===== src/rtl/riscv_pkg.sv =====
// riscv_pkg: shared RV32I constants and the fetch FSM state type.
package riscv_pkg;
  localparam int XLEN = 32;
  localparam logic [XLEN-1:0] NOP_INSTR = 32'h0000_0013;
  typedef enum logic [1:0] {BOOT, RUN, HALTED} fetch_state_e;
endpackage


===== src/rtl/fetch_prefetch_unit_if.sv =====
// fetch_prefetch_unit_if: instruction-memory port, decode handshake and EX/halt control of the fetch unit.
interface fetch_prefetch_unit_if #(parameter int IMEM_AW = 8);
  import riscv_pkg::*;
  logic imem_req;
  logic [IMEM_AW-1:0] imem_addr;
  logic [XLEN-1:0] imem_rdata;
  logic out_valid;
  logic out_ready;
  logic [XLEN-1:0] out_pc;
  logic [XLEN-1:0] out_instr;
  logic redirect_valid;
  logic [XLEN-1:0] redirect_pc;
  logic halt_req;
  logic halted;
  modport master (
    output imem_req, imem_addr, out_valid, out_pc, out_instr, halted,
    input imem_rdata, out_ready, redirect_valid, redirect_pc, halt_req
  );
  modport slave (
    input imem_req, imem_addr, out_valid, out_pc, out_instr, halted,
    output imem_rdata, out_ready, redirect_valid, redirect_pc, halt_req
  );
endinterface


===== src/rtl/fetch_queue.sv =====
// fetch_queue: FIFO of {pc, instr} pairs with synchronous flush; the head reads as zero while empty.
module fetch_queue
  import riscv_pkg::*;
#(parameter int DEPTH = 4) (
  input  logic clk,
  input  logic reset,
  input  logic push,
  input  logic pop,
  input  logic flush,
  input  logic [XLEN-1:0] push_pc,
  input  logic [XLEN-1:0] push_instr,
  output logic [XLEN-1:0] head_pc,
  output logic [XLEN-1:0] head_instr,
  output logic [$clog2(DEPTH):0] count,
  output logic empty
);
  localparam int AW = $clog2(DEPTH);
  logic [AW:0] wr_ptr, rd_ptr;
  logic [2*XLEN-1:0] mem [DEPTH];
  logic full;
  assign count = wr_ptr - rd_ptr;
  assign empty = wr_ptr == rd_ptr;
  assign full = (wr_ptr[AW] != rd_ptr[AW]) && (wr_ptr[AW-1:0] == rd_ptr[AW-1:0]);
  assign {head_pc, head_instr} = empty ? '0 : mem[rd_ptr[AW-1:0]];
  always_ff @(posedge clk or posedge reset)
    if (reset) begin
      wr_ptr <= '0;
      rd_ptr <= '0;
    end else if (flush) begin
      wr_ptr <= '0;
      rd_ptr <= '0;
    end else begin
      if (push) wr_ptr <= wr_ptr + (AW+1)'(1);
      if (pop) rd_ptr <= rd_ptr + (AW+1)'(1);
    end
  always_ff @(posedge clk)
    if (push && !flush) mem[wr_ptr[AW-1:0]] <= {push_pc, push_instr};
  // Issue credit bounds count+inflight by DEPTH, so this can only fire on a credit bug.
  a_no_overflow: assert property (@(posedge clk) disable iff (reset) push |-> !full);
endmodule


===== src/rtl/fetch_prefetch_unit.sv =====
// fetch_prefetch_unit: owns the PC, reads 1-cycle-latency imem and queues instructions for decode.
// FETCH_PERF_CNT_EN adds saturating stall-cycle and redirect counters.
module fetch_prefetch_unit
  import riscv_pkg::*;
#(
  parameter int DEPTH = 4,
  parameter logic [XLEN-1:0] RESET_PC = '0,
  parameter int IMEM_AW = 8
) (
  input logic clk,
  input logic reset,
  fetch_prefetch_unit_if.master bus
`ifdef FETCH_PERF_CNT_EN
  ,
  output logic [XLEN-1:0] perf_stall_cycles,
  output logic [XLEN-1:0] perf_redirects
`endif
);
  fetch_state_e state, state_nxt;
  logic [XLEN-1:0] pc, inflight_pc;
  logic inflight, issue, push, pop, empty;
  logic [$clog2(DEPTH):0] count;
  always_comb begin
    state_nxt = state;
    issue = 1'b0;
    if (bus.redirect_valid) state_nxt = RUN;
    else begin
      issue = state == RUN && (32'(count) + 32'(inflight)) < DEPTH;
      state_nxt = state == BOOT ? RUN : (state == RUN && bus.halt_req) ? HALTED : state;
    end
  end
  always_ff @(posedge clk or posedge reset)
    if (reset) begin
      state <= BOOT;
      pc <= RESET_PC;
      inflight <= 1'b0;
      inflight_pc <= '0;
    end else begin
      state <= state_nxt;
      inflight <= issue;
      if (issue) inflight_pc <= pc;
      if (bus.redirect_valid) pc <= bus.redirect_pc & ~32'h3;
      else if (issue) pc <= pc + 32'd4;
    end
  // A redirect discards the response landing this cycle and hides the head from decode.
  assign push = inflight && !bus.redirect_valid;
  assign bus.out_valid = !empty && !bus.redirect_valid;
  assign pop = bus.out_valid && bus.out_ready;
  assign bus.imem_req = issue;
  assign bus.imem_addr = pc[IMEM_AW+1:2];
  assign bus.halted = state == HALTED;
  fetch_queue #(.DEPTH(DEPTH)) u_queue (
    .clk(clk),
    .reset(reset),
    .push(push),
    .pop(pop),
    .flush(bus.redirect_valid),
    .push_pc(inflight_pc),
    .push_instr(bus.imem_rdata),
    .head_pc(bus.out_pc),
    .head_instr(bus.out_instr),
    .count(count),
    .empty(empty)
  );
`ifdef FETCH_PERF_CNT_EN
  always_ff @(posedge clk or posedge reset)
    if (reset) begin
      perf_stall_cycles <= '0;
      perf_redirects <= '0;
    end else begin
      if (bus.out_valid && !bus.out_ready && ~&perf_stall_cycles) perf_stall_cycles <= perf_stall_cycles + 32'd1;
      if (bus.redirect_valid && ~&perf_redirects) perf_redirects <= perf_redirects + 32'd1;
    end
`endif
endmodule


===== src/flat_wrapper.sv =====
// flat-port wrapper written by rule: the top's interface ports become plain ports
module fetch_prefetch_unit_flat import riscv_pkg::*;
#(
  parameter int DEPTH = 4,
  parameter logic [XLEN-1:0] RESET_PC = '0,
  parameter int IMEM_AW = 8
)
  (clk, reset, bus_imem_req, bus_imem_addr, bus_out_valid, bus_out_pc, bus_out_instr, bus_halted, bus_imem_rdata, bus_out_ready, bus_redirect_valid, bus_redirect_pc, bus_halt_req);
  fetch_prefetch_unit_if #(.IMEM_AW(IMEM_AW)) bus_i ();
  input logic clk;
  input logic reset;
  output wire logic [$bits(bus_i.imem_req)-1:0] bus_imem_req;
  output wire logic [$bits(bus_i.imem_addr)-1:0] bus_imem_addr;
  output wire logic [$bits(bus_i.out_valid)-1:0] bus_out_valid;
  output wire logic [$bits(bus_i.out_pc)-1:0] bus_out_pc;
  output wire logic [$bits(bus_i.out_instr)-1:0] bus_out_instr;
  output wire logic [$bits(bus_i.halted)-1:0] bus_halted;
  input wire logic [$bits(bus_i.imem_rdata)-1:0] bus_imem_rdata;
  input wire logic [$bits(bus_i.out_ready)-1:0] bus_out_ready;
  input wire logic [$bits(bus_i.redirect_valid)-1:0] bus_redirect_valid;
  input wire logic [$bits(bus_i.redirect_pc)-1:0] bus_redirect_pc;
  input wire logic [$bits(bus_i.halt_req)-1:0] bus_halt_req;
  assign bus_imem_req = bus_i.imem_req;
  assign bus_imem_addr = bus_i.imem_addr;
  assign bus_out_valid = bus_i.out_valid;
  assign bus_out_pc = bus_i.out_pc;
  assign bus_out_instr = bus_i.out_instr;
  assign bus_halted = bus_i.halted;
  assign bus_i.imem_rdata = bus_imem_rdata;
  assign bus_i.out_ready = bus_out_ready;
  assign bus_i.redirect_valid = bus_redirect_valid;
  assign bus_i.redirect_pc = bus_redirect_pc;
  assign bus_i.halt_req = bus_halt_req;
  fetch_prefetch_unit #(.DEPTH(DEPTH), .RESET_PC(RESET_PC), .IMEM_AW(IMEM_AW)) u_core (.clk(clk), .reset(reset), .bus(bus_i));
endmodule

===== config.mk =====
export PLATFORM = asap7
export DESIGN_NAME = fetch_prefetch_unit_flat
export DESIGN_NICKNAME = d
export VERILOG_FILES = /design/src/rtl/riscv_pkg.sv /design/src/rtl/fetch_prefetch_unit_if.sv /design/src/rtl/fetch_queue.sv /design/src/rtl/fetch_prefetch_unit.sv /design/src/flat_wrapper.sv
export SDC_FILE = /design/constraint.sdc
export NUM_CORES = 1
export LEC_CHECK = 0
export BUFFER_PORTS_ARGS = -buffer_cell BUFx2_ASAP7_75t_R
export CAP_MARGIN = 20
export CORE_MARGIN = 1.5
export CORE_UTILIZATION = 50
export CORNER = TC
export DETAILED_ROUTE_END_ITERATION = 8
export GPL_ROUTABILITY_DRIVEN = 0
export HOLD_SLACK_MARGIN = 2.0
export PLACE_DENSITY = 0.75
export SLEW_MARGIN = 20
export SYNTH_ARGS = -nofsm -noshare
export SYNTH_HDL_FRONTEND = slang
export SYNTH_HIERARCHICAL = 1
export SYNTH_MINIMUM_KEEP_SIZE = 0
export SYNTH_SLANG_ARGS = --single-unit

===== constraint.sdc =====
# times in ps, capacitances in fF
create_clock -name clk -period 500 [get_ports clk]
set_clock_uncertainty 5 [all_clocks]
set_input_delay 50 -clock clk [delete_from_list [all_inputs] [get_ports clk]]
set_output_delay 50 -clock clk [all_outputs]
set_load 2 [all_outputs]

==> results_dict.tcl, run 1 <==
set metrics [dict create \
    run_status "completed" \
    setup.worst_path.class "reg2out" \
    clock-sinks 325 \
    fp.dieArea_um2 625 \
    routed-via-count 18700 \
    first_pass_grt_wire_length_um 8620 \
    min_period_ps 480 \
    powerDensity_nw_per_um2 8520 \
    grt.overflow.total 0 \
    post_synthesis_share_of_cell_area_spent_on_and_or_nand_and_nor_gates_pct 21.2 \
    finalSetupTns_ps 0 \
    min_period_over_period_pct 96.1 \
    syn_area_per_cell_um2 0.124 \
    numCtsBuffers 19 \
    num_io_pins 144 \
    clk_latency_ps 89 \
    place_hpwl_um 3130 \
    initial_core_util_pct 50.4 \
    wire_per_inst_um 2.48 \
    vias_in_the_first_global_route 16600 \
    global_route.usage.total_pct 10.4 \
    insertedDiodeCount 0 \
    critPathRequiredTime_ps 445 \
    postRouteAntennaNets 0 \
    chipHeight_um 25.0 \
    synthesis.instances 1956 \
    hold_wc_path_type "in2reg" \
    irDropWorstVdd_uv 4740 \
    yosys.area.top_type "DFFHQNx1_ASAP7_75t_R" \
    start_kind "flip-flop" \
    portBuffers 141 \
    num-nets-final 2162 \
    post-cts-setup-buffer-count 0 \
    cp.arrival_ps 425 \
    clk_pin_slew_ps 19 \
    grt_start_max_net_pins 263 \
    synth.yosys.warnings 34 \
    area_growth_pct 8.37 \
    clock_tree_from_tritoncts "built" \
    type_of_destination_of_the_critical_path "primary output" \
    ys_ff_latch 325 \
    floorplan.rows 81 \
    vias_per_cell 8.27 \
    drc 0 \
    relative_max_transition_margin_pct 21.5 \
    worst_hold_path.num_cells 4 \
    cts-root-to-sink-buffers 3 \
    synth_xor_area_share_pct 0.464 \
    worst_pin_slew_ps 251 \
    cap_viol_max_count 0 \
    netlist_top_cells_area "DFFHQNx1_ASAP7_75t_R (31%), DFFASRHQNx1_ASAP7_75t_R (11%), AO21x1_ASAP7_75t_R (11%)" \
    drive_above_1_share_pct 26.6 \
    placeableCoreArea_um2 481 \
    synth_comb_area_leader "compound AO/OA/AOI/OAI gates" \
    synth-adder-area-share_pct 0.0843 \
    timing.final.max_slew_violations 0 \
    ff2ff_path_depth 10 \
    share_of_the_synthesized_area_in_compound_gates_ao_oa_aoi_oai_pct 23.3 \
    sequential_fraction_of_the_synthesis_area_pct 41.7 \
    dieWidth_um 25.0 \
    utilization_pct 54.6 \
    ys_types 35 \
    mappedNetlistArea_um2 242 \
    initialDrtViolationCount 625 \
    h-tree-depth 1 \
    root_driver "BUFx8_ASAP7_75t_R" \
    fmax_ghz 2.08 \
    final_setup_vio_count 0 \
    hold_viol 0 \
    worstPathMaxFanout 54 \
    yosysTopAreaCellShare_pct 30.8 \
    rsz0062_at_grt "no" \
    drt_pre_antenna_iters 5 \
    worst_hold_slack_ps 6.26 \
    total_leakage_power_nw 230 \
    wirelength_um 5610 \
]
-- cell usage in the layout, fill, tap and decap left out, types with 3 or more instances in the layout --
cell / netlist / layout
INVx1_ASAP7_75t_R: 334 / 331
AO21x1_ASAP7_75t_R: 298 / 298
DFFHQNx1_ASAP7_75t_R: 256 / 256
BUFx2_ASAP7_75t_R: 158 / 220
AND5x1_ASAP7_75t_R: 194 / 194
NAND2x1_ASAP7_75t_R: 132 / 132
OA211x2_ASAP7_75t_R: 131 / 131
OA21x2_ASAP7_75t_R: 89 / 89
DFFASRHQNx1_ASAP7_75t_R: 69 / 69
TIEHIx1_ASAP7_75t_R: 2 / 69
AND4x1_ASAP7_75t_R: 67 / 67
OR3x1_ASAP7_75t_R: 40 / 40
BUFx3_ASAP7_75t_R: 53 / 29
AND2x2_ASAP7_75t_R: 19 / 19
BUFx16f_ASAP7_75t_R: 0 / 16
OR4x1_ASAP7_75t_R: 16 / 16
NOR2x1_ASAP7_75t_R: 14 / 14
AO32x1_ASAP7_75t_R: 9 / 9
AO221x1_ASAP7_75t_R: 9 / 9
AOI21x1_ASAP7_75t_R: 8 / 8
TIELOx1_ASAP7_75t_R: 1 / 8
BUFx10_ASAP7_75t_R: 0 / 7
AND3x1_ASAP7_75t_R: 7 / 7
OR2x2_ASAP7_75t_R: 6 / 6
INVx2_ASAP7_75t_R: 4 / 6
AO222x2_ASAP7_75t_R: 6 / 6
BUFx24_ASAP7_75t_R: 0 / 5
OR5x1_ASAP7_75t_R: 5 / 5
BUFx8_ASAP7_75t_R: 0 / 4
XOR2x2_ASAP7_75t_R: 4 / 4
NOR3x1_ASAP7_75t_R: 3 / 3
AO22x1_ASAP7_75t_R: 3 / 3
XNOR2x2_ASAP7_75t_R: 3 / 3
-- critical path, stage by stage, from the launching register on --
cell and delay [ps]:
DFFASRHQNx1_ASAP7_75t_R 65, BUFx3_ASAP7_75t_R 59, XOR2x2_ASAP7_75t_R 53, OR3x1_ASAP7_75t_R 36
BUFx8_ASAP7_75t_R 44, OA21x2_ASAP7_75t_R 36, BUFx2_ASAP7_75t_R 23
-- what timing repair did --
item,in CTS,in global routing
endpoints found under the hold margin,157,0
resized for setup,3,3
setup endpoints to repair,26,64
hold buffers,79,0
-- worst paths after layout --
kind / end / slack, ps / from
worst max-delay path: bus_out_pc[2] / 20 / u_core/u_queue/wr_ptr[0]$_DFFE_PP0P_
worst min-delay path: u_core/pc[15]$_DFFE_PP0P_ / 6 / bus_redirect_pc[15]
worst max register to register: u_core/pc[31]$_DFFE_PP0P_ / 73 / u_core/u_queue/rd_ptr[0]$_DFFE_PP0P_
worst min register to register: u_core/state[0]$_DFFE_PP0P_ / 52 / u_core/state[1]$_DFFE_PP0P_
max in group asynchronous: u_core/inflight_pc[14]$_DFFE_PP0P_ / 327 / reset
min in group asynchronous: u_core/u_queue/wr_ptr[2]$_DFFE_PP0P_ / 15 / reset
-- per-layer routing --
layer  global-route usage [%]  vias to the layer above  routed length [um]
M6                          0                        0                   0
M2                       25.4                    10100                2120
M5                       1.24                        0                  97
M1                          -                     7075                   -
M3                       21.6                     1459                2760
M4                       2.07                      102                 644
M7                          0                        -                   0
-- state kept, by name (all words and copies together) (netlist names) --
register / flops
u_core/u_queue/wr_ptr: 3
u_core/inflight_pc: 30
u_core/u_queue/rd_ptr: 3
u_core/inflight: 1
u_core/state: 2
u_core/u_queue/mem: 256
u_core/pc: 30
-- cells by family after synthesis --
| logic type | after synthesis |
|---|---|
| AOI/OAI and AO/OA | 560 |
| DFF | 325 |
| buffers and inverters | 557 |
| adders and majority gates | 1 |
| and+or+nand+nor | 503 |
| xor gates and xnor gates | 7 |
| other | 3 |
-- through the flow --
step	cell area (um^2)	worst slack, ps	power [mW]	instances
global placement	247	82.0	1.65	2150
floorplan	245	55.5	1.58	2030
finish	262	19.7	2.24	2264
global route	262	6.56	2.29	2264
detailed placement	247	76.6	1.66	2150
CTS	260	11.2	2.23	2260
-- cells in the mapped netlist (all sizes together) --
| master | instances |
|---|---|
| OAI22 | 2 |
| AO22 | 3 |
| NAND2 | 132 |
| AND4 | 67 |
| INV | 338 |
| NOR3 | 3 |
| AND2 | 19 |
| XOR2 | 4 |
| AO21 | 298 |
| OA31 | 2 |
| OR4 | 16 |
| FA | 1 |
| AND5 | 194 |
| AND3 | 7 |
| OA21 | 89 |
| OR2 | 6 |
| AO221 | 9 |
| XNOR2 | 3 |
| AO32 | 9 |
| AO31 | 1 |
| OR5 | 5 |
| TIELO | 1 |
| OAI21 | 2 |
| TIEHI | 2 |
| BUF | 219 |
| DFFASRHQN | 69 |
| NOR2 | 14 |
| OR3 | 40 |
| AO222 | 6 |
| AOI21 | 8 |
| OA211 | 131 |
| DFFHQN | 256 |
-- layout make-up --
class                      instances  area (um^2)
tap                              162         4.72
sequential                       325          101
clock buffer                      26         7.06
timing repair buffer             260         21.7
fill                            2492          218
inverter                         338         14.9
clock inverter                     5        0.758
multi-input combinational       1071          109
tie                               77         3.37
-- report_power, final --
part | internal (mW) | total [mW] | switching, mW | leakage, nW
logic | 0.286 | 0.574 | 0.289 | 149
clock network | 0.304 | 0.583 | 0.278 | 11.7
registers | 0.995 | 1.08 | 0.0833 | 69.3
total | 1.59 | 2.24 | 0.650 | 230
Power figures use the tool's default switching activity.
==> inputs of run 2 (changes only) <==
--- a/config.mk
+++ b/config.mk
@@ -14,6 +14,7 @@
 export GPL_ROUTABILITY_DRIVEN = 0
 export HOLD_SLACK_MARGIN = 2.0
 export PLACE_DENSITY = 0.75
+export RECOVER_POWER = 25
 export SLEW_MARGIN = 20
 export SYNTH_ARGS = -nofsm -noshare
 export SYNTH_HDL_FRONTEND = slang
==> results_dict.tcl, run 2 (synthesis results as in run 1) <==
set metrics [dict create \
    total_leakage_power_nw 230 \
    placeableCoreArea_um2 481 \
    first_pass_grt_wire_length_um 8620 \
    insertedDiodeCount 0 \
    grt_start_max_net_pins 263 \
    cap_viol_max_count 0 \
    dpl.cell_count 2150 \
    h-tree-depth 1 \
    drc 0 \
    fmax_ghz 2.08 \
    worstPathMaxFanout 54 \
    min_period_ps 482 \
    clock-sinks 325 \
    largest_register_ff_count 256 \
    fp.dieArea_um2 625 \
    regToRegSetupSlack_ps 74 \
    postRouteAntennaNets 0 \
    cts-root-to-sink-buffers 3 \
    area_growth_pct 8.34 \
    global_route.usage.total_pct 10.4 \
    hold_viol 0 \
    ff_latch_area_um2 101 \
    critPathRequiredTime_ps 445 \
    hold_wc_path_type "in2reg" \
    run_status "complete, but fails checks" \
    numCtsBuffers 19 \
    start_kind "flip-flop" \
    relative_max_transition_margin_pct -21.9 \
    num-nets-final 2162 \
    fillCellCount 2494 \
    layout.cells.most_common "INVx1_ASAP7_75t_R" \
    multi_input_comb_area_um2 109 \
    initialDrtViolationCount 688 \
    grt.overflow.total 0 \
    portBuffers 141 \
    dieWidth_um 25.0 \
    type_of_destination_of_the_critical_path "primary output" \
    min_period_over_period_pct 96.4 \
    violations "max-slew violations" \
    clk_pin_slew_ps 19 \
    vias_per_cell 8.27 \
    regToRegEndpoint "u_core/u_queue/mem[1][26]$_DFFE_PP_" \
    worstSetupStartpoint "u_core/u_queue/wr_ptr[0]$_DFFE_PP0P_" \
    clock_tree_from_tritoncts "built" \
    most_frequent_cells_in_the_layout "INVx1_ASAP7_75t_R (333), AO21x1_ASAP7_75t_R (298), DFFHQNx1_ASAP7_75t_R (256), BUFx2_ASAP7_75t_R (224), AND5x1_ASAP7_75t_R (194)" \
    num_io_pins 144 \
    cp-endpoint "bus_out_pc[2]" \
    wire_per_inst_um 2.48 \
    worst_hold_slack_ps 6.16 \
    worst_pin_slew_ps 390 \
    final-instance-count-excl-fill 2264 \
    routed-via-count 18700 \
    irDropWorstVdd_uv 4740 \
    initial_core_util_pct 50.4 \
    cp.arrival_ps 427 \
    total_power_mw 2.24 \
    vias_in_the_first_global_route 16600 \
    finalSetupTns_ps 0 \
    root_driver "BUFx8_ASAP7_75t_R" \
    floorplan.rows 81 \
    wirelength_um 5610 \
    powerDensity_nw_per_um2 8530 \
    setup.worst_path.class "reg2out" \
    clk_latency_ps 89 \
    drt_pre_antenna_iters 4 \
    rsz0062_at_grt "no" \
    chipHeight_um 25.0 \
    rr_startpoint "u_core/u_queue/wr_ptr[1]$_DFFE_PP0P_" \
    place_hpwl_um 3130 \
    ff2ff_path_depth 5 \
    post-cts-setup-buffer-count 0 \
    final_setup_vio_count 0 \
    drive_above_1_share_pct 26.5 \
    timing.final.max_slew_violations 47 \
]
run 2: cell count changes in the layout (fill, tap and decap cells not counted):
| cell | before | now |
|---|---|---|
| INVx2_ASAP7_75t_R | 6 | 4 |
| BUFx3_ASAP7_75t_R | 29 | 25 |
| BUFx2_ASAP7_75t_R | 220 | 224 |
| INVx1_ASAP7_75t_R | 331 | 333 |
run 2: power by group:
part | switching [mW] | internal, mW | total, mW
Clock | 0.279 | 0.304 | 0.583
Sequential | 0.0832 | 0.996 | 1.08
Combinational | 0.288 | 0.286 | 0.574
run 2: layout make-up:
type	instances	share of cell area [%]
multi-input combinational	1071	41.5
sequential	325	38.4
timing repair buffer	260	8.26
inverter	338	5.68
clock buffer	26	2.69
tap	162	1.80
tie	77	1.28
clock inverter	5	0.289
run 2: critical path, cell delays in order, from the launching register on:
cell and delay, ps:
DFFASRHQNx1_ASAP7_75t_R 65, BUFx3_ASAP7_75t_R 60, XOR2x2_ASAP7_75t_R 53, OR3x1_ASAP7_75t_R 37, BUFx8_ASAP7_75t_R 44, OA21x2_ASAP7_75t_R 37, BUFx2_ASAP7_75t_R 24
run 2: layer usage:
layer | GRT usage (%) | wire length (um)
M6 | 0 | 0
M5 | 1.24 | 104
M3 | 21.6 | 2750
M2 | 25.4 | 2100
M4 | 2.07 | 655
M7 | 0 | 0
run 2: what timing repair did:
item                                    4_1_cts  5_1_grt
hold endpoints to repair                    157        0
gates cloned                                  0        0
hold buffers                                 79        0
pin swaps                                     0        0
endpoints found under the setup margin       26       64
resized for setup                             3        3
run 2: worst min-delay path by stage:
stage                                startpoint                              endpoint  slack, ps  cells past startpoint
global route                 bus_redirect_pc[2]              u_core/pc[2]$_DFFE_PP0P_          3                      4
detailed placement  u_core/state[1]$_DFFE_PP0P_           u_core/state[0]$_DFFE_PP0P_         52                      1
global placement    u_core/state[1]$_DFFE_PP0P_           u_core/state[0]$_DFFE_PP0P_         51                      1
floorplan                                 reset  u_core/u_queue/rd_ptr[0]$_DFFE_PP0P_         37                      1
finish                      bus_redirect_pc[15]             u_core/pc[15]$_DFFE_PP0P_          6                      4
CTS                          bus_redirect_pc[2]              u_core/pc[2]$_DFFE_PP0P_          3                      4
run 2: through the flow:
stage	cell area (um^2)	util [%]	worst slack, ps
2_1_floorplan	245	-	55.5
3_3_place_gp	247	51.3	82.0
3_5_place_dp	247	51.3	76.6
4_1_cts	260	54.2	11.2
5_1_grt	262	54.6	6.56
6_report	262	54.6	18.1
